### src/rtl/serial_cmd_tx_pkg.sv
// -----------------------------------------------------------------------------
// serial_cmd_tx_pkg
// Shared definitions for the serial command transmitter:
//   - 3-bit state encodings and the FSM state type
//   - line levels for idle/stop and the start bit
// -----------------------------------------------------------------------------
package serial_cmd_tx_pkg;

    localparam logic [2:0] ST_IDLE   = 3'd0;
    localparam logic [2:0] ST_START  = 3'd1;
    localparam logic [2:0] ST_DATA   = 3'd2;
    localparam logic [2:0] ST_PARITY = 3'd3;
    localparam logic [2:0] ST_STOP   = 3'd4;

    typedef enum logic [2:0] {
        IDLE   = ST_IDLE,
        START  = ST_START,
        DATA   = ST_DATA,
        PARITY = ST_PARITY,
        STOP   = ST_STOP
    } state_t;

    // The line rests high; a frame opens with a low start bit.
    localparam logic IDLE_LEVEL  = 1'b1;
    localparam logic START_LEVEL = 1'b0;

endpackage

### src/rtl/serial_cmd_tx_bit_timer.sv
// -----------------------------------------------------------------------------
// serial_cmd_tx_bit_timer
// Counts 0..BIT_CYCLES-1 while run is high and flags the last count, so the
// transmitter holds each serial bit for exactly BIT_CYCLES clocks.
// Ports:
//   clk   - system clock, rising edge
//   reset - asynchronous, active-high reset (clears the count)
//   run   - count enable; low clears the count back to 0
//   tick  - high during the last cycle of a bit period
// -----------------------------------------------------------------------------
module serial_cmd_tx_bit_timer #(
    parameter int BIT_CYCLES = 4
) (
    input  logic clk,
    input  logic reset,
    input  logic run,
    output logic tick
);

    localparam int CNT_W = (BIT_CYCLES > 1) ? $clog2(BIT_CYCLES) : 1;
    localparam logic [CNT_W-1:0] LAST_CNT = CNT_W'(BIT_CYCLES - 1);

    logic [CNT_W-1:0] count_reg;

    always_ff @(posedge clk or posedge reset) begin
        if (reset) begin
            count_reg <= '0;
        end else if (!run || (count_reg == LAST_CNT)) begin
            count_reg <= '0;
        end else begin
            count_reg <= count_reg + 1'b1;
        end
    end

    // Decoded from the registered count; consumed only by the FSM's
    // registered next-state logic.
    assign tick = run && (count_reg == LAST_CNT);

endmodule

### src/rtl/serial_cmd_tx.sv
// -----------------------------------------------------------------------------
// serial_cmd_tx
// Framed, LSB-first serial transmitter feeding the 2-bit shift-register
// command receivers. Frame: start(0), DATA_W data bits, optional even parity,
// stop(1); every bit held BIT_CYCLES clocks.
// Ports:
//   clk        - system clock, rising edge
//   reset      - asynchronous, active-high reset; aborts a frame at once
//   data_in    - word to transmit, sampled on acceptance only
//   data_valid - requester has a word on data_in
//   data_ready - high only in IDLE (including the done cycle)
//   tx_line    - registered serial output, idles high
//   busy       - frame in progress
//   done       - one-cycle pulse, first IDLE cycle after a stop bit
// -----------------------------------------------------------------------------
module serial_cmd_tx
    import serial_cmd_tx_pkg::*;
#(
    parameter int DATA_W     = 8,
    parameter int BIT_CYCLES = 4,
    parameter int PARITY_EN  = 0
) (
    input  logic              clk,
    input  logic              reset,
    input  logic [DATA_W-1:0] data_in,
    input  logic              data_valid,
    output logic              data_ready,
    output logic              tx_line,
    output logic              busy,
    output logic              done
);

    localparam int IDX_W = $clog2(DATA_W + 1);
    localparam logic [IDX_W-1:0] LAST_IDX = IDX_W'(DATA_W - 1);

    state_t            state_reg;
    logic [DATA_W-1:0] shift_reg;
    logic [DATA_W-1:0] shift_next;
    logic              parity_reg;
    logic [IDX_W-1:0]  idx_reg;
    logic              timer_run;
    logic              tick;

    assign timer_run  = (state_reg != IDLE);
    assign shift_next = shift_reg >> 1;

    serial_cmd_tx_bit_timer #(
        .BIT_CYCLES (BIT_CYCLES)
    ) u_bit_timer (
        .clk   (clk),
        .reset (reset),
        .run   (timer_run),
        .tick  (tick)
    );

    // tx_line is loaded with the level of the state being entered, so it
    // changes on the same edge as the state and carries no input path.
    always_ff @(posedge clk or posedge reset) begin
        if (reset) begin
            state_reg  <= IDLE;
            shift_reg  <= '0;
            parity_reg <= 1'b0;
            idx_reg    <= '0;
            tx_line    <= IDLE_LEVEL;
            data_ready <= 1'b1;
            busy       <= 1'b0;
            done       <= 1'b0;
        end else begin
            done <= 1'b0;
            case (state_reg)
                IDLE: begin
                    tx_line    <= IDLE_LEVEL;
                    data_ready <= 1'b1;
                    busy       <= 1'b0;
                    if (data_valid && data_ready) begin
                        shift_reg  <= data_in;
                        // Even parity: the XOR makes the total count of ones even.
                        parity_reg <= ^data_in;
                        state_reg  <= START;
                        tx_line    <= START_LEVEL;
                        data_ready <= 1'b0;
                        busy       <= 1'b1;
                    end
                end
                START: begin
                    if (tick) begin
                        state_reg <= DATA;
                        idx_reg   <= '0;
                        tx_line   <= shift_reg[0];
                    end
                end
                DATA: begin
                    if (tick) begin
                        shift_reg <= shift_next;
                        idx_reg   <= idx_reg + 1'b1;
                        if (idx_reg == LAST_IDX) begin
                            if (PARITY_EN != 0) begin
                                state_reg <= PARITY;
                                tx_line   <= parity_reg;
                            end else begin
                                state_reg <= STOP;
                                tx_line   <= IDLE_LEVEL;
                            end
                        end else begin
                            tx_line <= shift_next[0];
                        end
                    end
                end
                PARITY: begin
                    if (tick) begin
                        state_reg <= STOP;
                        tx_line   <= IDLE_LEVEL;
                    end
                end
                STOP: begin
                    if (tick) begin
                        state_reg  <= IDLE;
                        tx_line    <= IDLE_LEVEL;
                        data_ready <= 1'b1;
                        busy       <= 1'b0;
                        done       <= 1'b1;
                    end
                end
                default: begin
                    state_reg  <= IDLE;
                    tx_line    <= IDLE_LEVEL;
                    data_ready <= 1'b1;
                    busy       <= 1'b0;
                end
            endcase
        end
    end

endmodule

### config.mk
export PLATFORM = asap7
export DESIGN_NAME = serial_cmd_tx
export DESIGN_NICKNAME = d
export VERILOG_FILES = /design/src/rtl/serial_cmd_tx_pkg.sv /design/src/rtl/serial_cmd_tx_bit_timer.sv /design/src/rtl/serial_cmd_tx.sv
export SDC_FILE = /design/constraint.sdc
export NUM_CORES = 1
export LEC_CHECK = 0
export BUFFER_PORTS_ARGS = -buffer_cell BUFx2_ASAP7_75t_R
export CORE_ASPECT_RATIO = 1.25
export CORE_MARGIN = 1
export CORE_UTILIZATION = 50
export CORNER = BC
export DETAILED_ROUTE_END_ITERATION = 16
export PLACE_DENSITY = 0.7
export REMOVE_ABC_BUFFERS = 1
export SYNTH_ARGS = -nofsm -noshare
export SYNTH_HDL_FRONTEND = slang
export SYNTH_SLANG_ARGS = --single-unit
export TNS_END_PERCENT = 20
### constraint.sdc
# times in ps, capacitances in fF
create_clock -name clk -period 170 [get_ports clk]
set_input_delay 34 -clock clk [delete_from_list [all_inputs] [get_ports clk]]
set_output_delay 34 -clock clk [all_outputs]
set_load 3 [all_outputs]
==> results of run 1 <==
==> repair_timing <==
action | CTS | global route
setup endpoints to repair | 10 | 6
gates resized for setup | 4 | 2
cloned | 0 | 0
hold buffers | 0 | 0
pin swaps | 0 | 3
setup buffers | 1 | 3
==> cell families after synthesis <==
logic type,Yosys count,share of synthesized area
other,1,0.002421
XOR/XNOR,3,0.02744
buffers and inverters,31,0.1130
AND/OR/NAND/NOR,31,0.1622
AO/OA/AOI/OAI,42,0.2542
flip-flops,21,0.4407
==> path summary, 6_finish.rpt <==
path | endpoint | cells after the start | slack [ps] | start
setup / recovery | idx_reg[2] | 5 | 2 | state_reg[0]
hold / removal | shift_reg[1] | 2 | 6 | reset
max in group asynchronous | u_bit_timer.count_reg[1] | 3 | 115 | reset
min in group clk | shift_reg[7] | 4 | 14 | data_in[7]
setup reg to reg | idx_reg[2] | 5 | 2 | state_reg[0]
hold reg to reg | shift_reg[7] | 1 | 39 | shift_reg[7]
==> synth_stat cells (all sizes together) <==
| library cell | count | area (µm²) |
|---|---|---|
| AND2 | 5 | 0.4374 |
| XOR2 | 1 | 0.1604 |
| OA21 | 19 | 1.939 |
| OA211 | 2 | 0.2333 |
| DFFASRHQN | 21 | 7.961 |
| NAND2 | 4 | 0.4666 |
| INV | 23 | 1.006 |
| AND3 | 6 | 0.5249 |
| AO21 | 8 | 0.6998 |
| AO32 | 1 | 0.1166 |
| XNOR2 | 2 | 0.3353 |
| TIEHI | 1 | 0.04374 |
| OR3 | 6 | 0.5249 |
| OAI21 | 2 | 0.2333 |
| NOR2 | 4 | 0.3499 |
| OR2 | 3 | 0.2624 |
| AND4 | 2 | 0.2041 |
| AO221 | 7 | 1.021 |
| AOI21 | 3 | 0.3499 |
| NAND3 | 1 | 0.1604 |
| BUF | 8 | 1.035 |
==> power by group through the flow <==
stage | logic, mW | registers [mW] | clock network [mW]
floorplan | 0.415 | 0.367 | 0
global placement | 0.563 | 0.340 | 0
detailed placement | 0.566 | 0.341 | 0
CTS | 0.578 | 0.335 | 0.124
global route | 0.627 | 0.337 | 0.128
finish | 0.602 | 0.334 | 0.124
==> per-layer routing <==
| layer | up-vias | share of wire | global-route usage |
|---|---|---|---|
| M3 | 37 | 0.54 | 0.1405 |
| M6 | 0 | 0 | 0 |
| M4 | 11 | 0.056 | 0.01485 |
| M5 | 0 | 0.028 | 0.02436 |
| M1 | 504 | - | - |
| M2 | 758 | 0.37 | 0.1435 |
| M7 | - | 0 | 0 |
==> cells in the final DEF, fill, tap and decap left out, types with 2 or more instances in the layout <==
| cell | instances |
|---|---|
| OR2x2 | 3 |
| BUFx2 | 17 |
| OA211x2 | 2 |
| TIEHIx1 | 21 |
| OA21x2 | 19 |
| AND2x2 | 5 |
| DFFASRHQNx1 | 21 |
| BUFx3 | 16 |
| OR3x2 | 3 |
| INVx1 | 23 |
| BUFx6f | 2 |
| NAND2x2 | 2 |
| AND4x1 | 2 |
| NAND2x1 | 2 |
| AO221x1 | 7 |
| NOR2x1 | 3 |
| OAI21x1 | 2 |
| AO21x1 | 8 |
| AND3x1 | 6 |
| AOI21x1 | 3 |
| OR3x1 | 3 |
==> layout make-up <==
class                   instances  share of cell area
clock buffers                   4             0.02003
inverters                      23             0.04457
multi-input cells              76              0.3598
flip-flops and latches         21              0.3527
well taps                      48             0.06202
tie cells                      21             0.04070
repair buffers                 32              0.1202
==> worst register-to-register path, delay by kind of cell (launching register included) <==
kind / cells / stage delay (ps)
buffers and inverters: 1 / 24
XOR/XNOR: 1 / 19
AO/OA/AOI/OAI: 2 / 32
AND/OR/NAND/NOR: 1 / 29
flip-flops: 1 / 61
==> flow_summary.yaml, run 1 <==
worst_setup_path:
  critical_path_class: "flop to flop"
  cp_num_buf_inv: 1
  path_max_fanout: 10
  critPathMaxStageDelay_ps: 61
  required_ps: 203
  path_delay_family: "flip-flops"
  end_kind: "flop"
  cp-start-kind: "flop"
  cp_cell_sequence: "BUFx6f -> XNOR2x1 -> OR3x2 -> AO21x1 -> AO21x1"
  crit_top_cell: "AO21x1"
  worstPathArrival_ps: 201
  slowest_stage: "DFFASRHQNx1"
detailed_routing:
  dr_wl_m3_um: 176
  vias_per_cell: 5.822
  num_vias: 1310
  drt_iter0_drc: 61
  routedLengthm2_um: 118
  wl_per_cell_um: 1.436
  drtAntennaViolNets: 0
  first_pass_iters: 3
  wl_m4_um: 18
  wirelength_um: 323
  drc: 0
cts:
  clockBufferDepth: 2
  cts_tree: "done"
  htree_levels: 1
  cts_sinks: 21
  clock-root-buffer: "BUFx2"
  cts_buffers: 3
  insertion_delay_ps: 36
  clk_pin_slew_ps: 29
timing:
  fin_ws_ps: 2.365
  rsz0062_at_grt: "true"
  setup_viol: 0
  fin_skew_ps: 3.477
  post-route-period-util: 0.9861
  relSlewSlack: 0.8085
  worst_pin_slew_ps: 61.27
  max_freq_ghz: 5.965
  fin_tns_setup_ps: 0
  finalHoldViolCount: 0
  finalMaxSlewViolations: 0
  hold_slack_ps: 5.902
  fin_crit_ps: 167.6
power:
  ir_drop_uv: 14650
  switching_power_mw: 0.3821
  power_frac_comb: 0.568
  p_int_mw: 0.6778
  switching_share: 0.3605
  pwr-share-seq: 0.315
  total_power_mw: 1.060
  power.leakage_nw: 12.04
  clkPwrFrac: 0.117
  p_per_area_nw_per_um2: 46960
grt:
  grt_pass1_wl_um: 539
  grt_max_degree: 14
  grt_usage: 0.06679
  grt_pass1_vias: 1277
  grt-ovfl-total: 0
floorplanning:
  dieArea_um2: 64.32
  core_um2: 34.64
  io_pins: 15
  std_cell_rows: 24
  die_h_um: 8.720
  fp.dieW_um: 7.376
  start_util: 0.5215
finish:
  final_util: 0.6515
  multi_input_area_um2: 8.121
  drive_above_1_share: 0.4124
  design_area_um2: 22.57
  largest_reg_flops: 8
  seq_area_um2: 7.961
  n_antenna_cell: 0
  nNetsFinal: 189
  final_cell_count_no_fill: 225
  fill_cells: 205
  areaGrowthSynthToFinish_pct: 24.94
placement:
  io_buffer_count: 14
  dpl_cell_area_um2: 21.55
  routabilityCongestion: 0.5094
  dp_hpwl_um: 255.6
  dp.cells: 217
  pre_cts_ws_ps: -3.109
min_path:
  hp-class: "input port to asynchronous set/reset pin"
synth:
  yosysWarnings: 1
  synth_area_um2: 18.07
  syn_inst: 129
  ys_seq_area_frac: 0.4407
  ys_seq_elements: 21
  synth.avg_cell_area_um2: 0.1400
  ys_types: 26
outcome:
  run_status: "completed"
run:
  drv_cap: 0
No activity file was read; power rests on OpenSTA's default activity.
==> inputs of run 2 (changes only) <==
--- a/config.mk
+++ b/config.mk
@@ -13,2 +13,3 @@
 export DETAILED_ROUTE_END_ITERATION = 16
+export MAX_ROUTING_LAYER = M5
 export PLACE_DENSITY = 0.7
--- a/constraint.sdc
+++ b/constraint.sdc
@@ -4,2 +4,2 @@
 set_output_delay 34 -clock clk [all_outputs]
-set_load 3 [all_outputs]
+set_load 2 [all_outputs]
==> run 2 against run 1 <==
Final cell count unchanged. Critical path depth unchanged. Highest routed layer unchanged. Combinational power shrank 2%. Die area unchanged. Largest cell class unchanged. Global-route usage up 1.7 points. Fmax up 0.23%. Design area is 0.97% lower. First-iteration DRC count rose by 18%. Sequential cell count did not move.
==> flow_summary.yaml, run 2 (same netlist as run 1, synthesis figures left out) <==
outcome:
  run_status: "completed"
finish:
  drive_above_1_share: 0.4124
  nNetsFinal: 189
  final_util: 0.6452
  final_cell_mix: "INVx1, DFFASRHQNx1, TIEHIx1"
  final_cell_count_no_fill: 225
  layout_commonest_cell: "INVx1"
  largest_reg_flops: 8
  areaGrowthSynthToFinish_pct: 23.73
  n_antenna_cell: 0
  design_area_um2: 22.35
worst_setup_path:
  end_kind: "flop"
  slowest_stage: "DFFASRHQNx1"
  required_ps: 194
  rr_startpoint: "state_reg[0]"
  critical_path_class: "flop to flop"
  critPathMaxStageDelay_ps: 60
  worstPathArrival_ps: 192
  path_max_fanout: 10
  cp_cell_sequence: "BUFx6f -> OA211x2 -> AND2x2 -> AOI21x1 -> OA21x2"
  r2r_slack_ps: 3
  ff2ff_path_depth: 5
  r2r_end: "data_ready"
  cp-start-kind: "flop"
grt:
  grt_max_degree: 14
  grt_pass1_wl_um: 531
  grt_pass1_vias: 1226
  grt-ovfl-total: 0
  grt_usage: 0.08353
floorplanning:
  core_um2: 34.64
  start_util: 0.5215
  std_cell_rows: 24
  dieArea_um2: 64.32
  io_pins: 15
  fp.dieW_um: 7.376
  die_h_um: 8.720
detailed_routing:
  drt_iter0_drc: 72
  num_vias: 1299
  wl_per_cell_um: 1.364
  wirelength_um: 307
  drc: 0
  drtAntennaViolNets: 0
  first_pass_iters: 2
  vias_per_cell: 5.773
run:
  drv_cap: 0
cts:
  cts_buffers: 3
  cts_sinks: 21
  cts_tree: "done"
  clock-root-buffer: "BUFx2"
  clk_pin_slew_ps: 26
  clockBufferDepth: 2
  insertion_delay_ps: 34
  htree_levels: 1
  ctsHoldBuffers: 0
timing:
  worst_pin_slew_ps: 60.40
  max_freq_ghz: 5.979
  setup_viol: 0
  post-route-period-util: 0.9838
  finalHoldViolCount: 0
  relSlewSlack: 0.8112
  rsz0062_at_grt: "true"
  fin_ws_ps: 2.747
  hold_slack_ps: 7.793
  fin_crit_ps: 167.3
  fin_tns_setup_ps: 0
  fin_skew_ps: 2.968
  finalMaxSlewViolations: 0
power:
  total_power_mw: 1.009
  ir_drop_uv: 13510
  p_per_area_nw_per_um2: 45140
  power.leakage_nw: 11.69
placement:
  routabilityCongestion: 0.5670
  dp_hpwl_um: 250.4
  dp.cells: 217
  io_buffer_count: 14
  dpl_cell_area_um2: 21.55
  pre_cts_ws_ps: -2.599
min_path:
  hp-class: "input port to asynchronous set/reset pin"
-- run 2: timing repair --
| action | CTS | global route |
|---|---|---|
| endpoints found under the setup margin | 10 | 5 |
| gates cloned | 0 | 0 |
| resized for setup | 4 | 1 |
| setup buffers | 1 | 3 |
| pin swaps | 0 | 2 |
-- run 2: worst max path at each step --
stage                             startpoint  slack, ps  cells after the start           end
floorplan                       state_reg[0]        -27                      4  shift_reg[0]
global placement    u_bit_timer.count_reg[0]       -0.2                      5    idx_reg[1]
detailed placement              state_reg[2]         -3                      5  shift_reg[7]
CTS                             state_reg[2]          2                      6       tx_line
global route                    state_reg[0]       -0.5                      5    data_ready
finish                          state_reg[0]          3                      5    data_ready
-- run 2: metal layers --
| metal | GRT usage | wire length, µm | vias up |
|---|---|---|---|
| M1 | - | - | 505 |
| M2 | 0.1478 | 120 | 732 |
| M3 | 0.1319 | 160 | 51 |
| M4 | 0.01283 | 18 | 11 |
| M5 | 0.02051 | 8 | 0 |
| M6 | - | 0 | 0 |
| M7 | - | 0 | - |
-- run 2: layout make-up --
cell class                      instances  area, µm²
Fill cell                             207      12.29
Multi-Input combinational cell         76      8.106
Sequential cell                        21      7.961
Timing Repair Buffer                   32      2.654
Tap cell                               48      1.400
Inverter                               23      1.021
Tie cell                               21     0.9185
Clock buffer                            4     0.2916
-- run 2: critical path, delay by kind of cell (launching register included) --
family / cells / cell delay, ps
and+or+nand+nor: 1 / 17
DFF: 1 / 60
AOI/OAI and AO/OA: 3 / 54
buffers and inverters: 1 / 23
-- run 2: report_power, final --
group / internal [mW] / switching, mW
combinational: 0.318 / 0.270
clock: 0.0316 / 0.0552
sequential: 0.291 / 0.0431
total: 0.641 / 0.368
==> inputs of run 3 (changes only) <==
Settings changed: ABC_AREA set to 1, CORE_MARGIN 1 to 0.5, SLEW_MARGIN set to 20.
==> run 3 against run 2 <==
Sequential power shrank 4%. Core utilization is 2.5 points higher. Register-to-register slack lost 2 ps. Final cell count rose by 13%.
==> flow_summary.yaml, run 3 <==
floorplanning:
  dieArea_um2: 53.29
  fp.dieW_um: 6.630
  die_h_um: 8.038
  io_pins: 15
  core_um2: 37.54
  start_util: 0.5278
  std_cell_rows: 25
finish:
  multi_input_area_um2: 10.19
  fill_cells: 222
  seq_area_um2: 7.961
  final_util: 0.6703
  n_antenna_cell: 0
  largest_reg_flops: 8
  drive_above_1_share: 0.2537
  final_cell_mix: "NAND2x1, INVx1, OAI21x1, DFFASRHQNx1, TIEHIx1"
  layout_commonest_cell: "NAND2x1"
  nNetsFinal: 217
  final_cell_count_no_fill: 255
  design_area_um2: 25.17
  areaGrowthSynthToFinish_pct: 27.01
timing:
  finalMaxSlewViolations: 0
  fin_crit_ps: 169.4
  setup_viol: 0
  rsz0062_at_grt: "true"
  hold_slack_ps: 13.55
  relSlewSlack: 0.7278
  fin_tns_setup_ps: 0
  max_freq_ghz: 5.904
  post-route-period-util: 0.9964
  worst_pin_slew_ps: 87.09
  fin_skew_ps: 3.318
  finalHoldViolCount: 0
  fin_ws_ps: 0.6092
synth:
  syn_inst: 149
  yosysMostFrequentCell: "NAND2x1"
  synth_area_leaders: "DFFASRHQNx1, NAND2x1, OAI21x1"
  yosys.area_share.simple: 0.2951
  synth_comb_area_leader: "simple AND/OR/NAND/NOR gates"
  synth_area_um2: 19.81
  synth_top_area_frac: 0.4018
  ys_seq_elements: 21
  yosysTopAreaCell: "DFFASRHQNx1"
  synth_xor_area_frac: 0
  synth_fa_ha_area_frac: 0
  ys_types: 21
  yosysWarnings: 1
  synth.avg_cell_area_um2: 0.1330
  ys_dominant_reg_cell: "DFFASRHQNx1"
  synthTopCellsByCount: "NAND2x1, INVx1, DFFASRHQNx1, OAI21x1, NOR2x1"
  synth_compound_area_frac: 0.2163
  async_flop_share: 1.000
  ys_seq_area_frac: 0.4018
placement:
  pre_cts_ws_ps: -0.9643
  routabilityCongestion: 0.5225
  dp_hpwl_um: 273.6
  dpl_cell_area_um2: 24.52
  dp.cells: 248
  io_buffer_count: 14
detailed_routing:
  vias_per_cell: 5.267
  wirelength_um: 317
  wl_per_cell_um: 1.243
  drc: 0
  drtAntennaViolNets: 0
  num_vias: 1343
  first_pass_iters: 2
  drt_iter0_drc: 2
cts:
  clockBufferDepth: 2
  cts_buffers: 3
  clock-root-buffer: "BUFx2"
  insertion_delay_ps: 34
  ctsHoldBuffers: 0
  clk_pin_slew_ps: 27
  cts_tree: "done"
  htree_levels: 1
  cts_sinks: 21
power:
  total_power_mw: 1.126
  power.leakage_nw: 12.53
  ir_drop_uv: 21410
  p_per_area_nw_per_um2: 44750
worst_setup_path:
  worstPathArrival_ps: 191
  crit_top_cell: "NAND2x1"
  critPathMaxStageDelay_ps: 52
  cp-start-kind: "flop"
  required_ps: 192
  end_kind: "flop"
  slowest_stage: "DFFASRHQNx1"
  cp_cell_sequence: "INVx1 -> NOR2x1 -> NAND2x1 -> BUFx6f -> NAND2x1 -> OAI21x1 -> NAND2x1 -> NAND2x1"
  critical_path_class: "flop to flop"
  path_delay_family: "simple AND/OR/NAND/NOR gates"
  path_max_fanout: 14
  cp_num_buf_inv: 2
run:
  drv_cap: 0
grt:
  grt_max_degree: 15
  grt_usage: 0.1080
  grt-ovfl-total: 0
  grt_pass1_wl_um: 580
  grt_pass1_vias: 1366
outcome:
  run_status: "completed"
min_path:
  hp-class: "input port to asynchronous set/reset pin"
run 3: power breakdown:
group	total [mW]	internal, mW	switching (mW)
sequential	0.319	0.267	0.0526
combinational	0.719	0.297	0.422
clock	0.0870	0.0316	0.0555
total	1.13	0.596	0.530
run 3: layout make-up:
class                      count  area share
multi-input combinational     98      0.4050
sequential                    21      0.3163
timing repair buffer          37      0.1298
tap                           50     0.05794
inverter                      24     0.04287
tie                           21     0.03650
clock buffer                   4     0.01159
run 3: layer usage:
metal / GRT usage / vias up / wire (µm)
M3: 0.1803 / 58 / 178
M4: 0.01296 / 7 / 19
M1: - / 557 / -
M6: - / 0 / 0
M2: 0.1952 / 721 / 114
M7: - / - / 0
M5: 0.01475 / 0 / 5
run 3: cell families after synthesis:
kind of cell	count (synthesis)
and+or+nand+nor	61
AOI/OAI and AO/OA	37
buffers and inverters	29
DFF	21
other	1
run 3: worst paths after layout:
check                              from      endpoint  cells after the start  slack, ps
setup / recovery           state_reg[2]  shift_reg[0]                      8        0.6
hold / removal                    reset  shift_reg[3]                      2         14
setup reg to reg           state_reg[2]  shift_reg[0]                      8        0.6
hold reg to reg                    busy          busy                      1         40
max in group asynchronous         reset  state_reg[2]                      3        104
min in group clk             data_in[7]  shift_reg[7]                      4         16
run 3: what timing repair did:
| action | in CTS | in global routing |
|---|---|---|
| pin swaps | 1 | 0 |
| setup endpoints to repair | 9 | 12 |
| setup buffers | 2 | 1 |
| resized for setup | 1 | 2 |
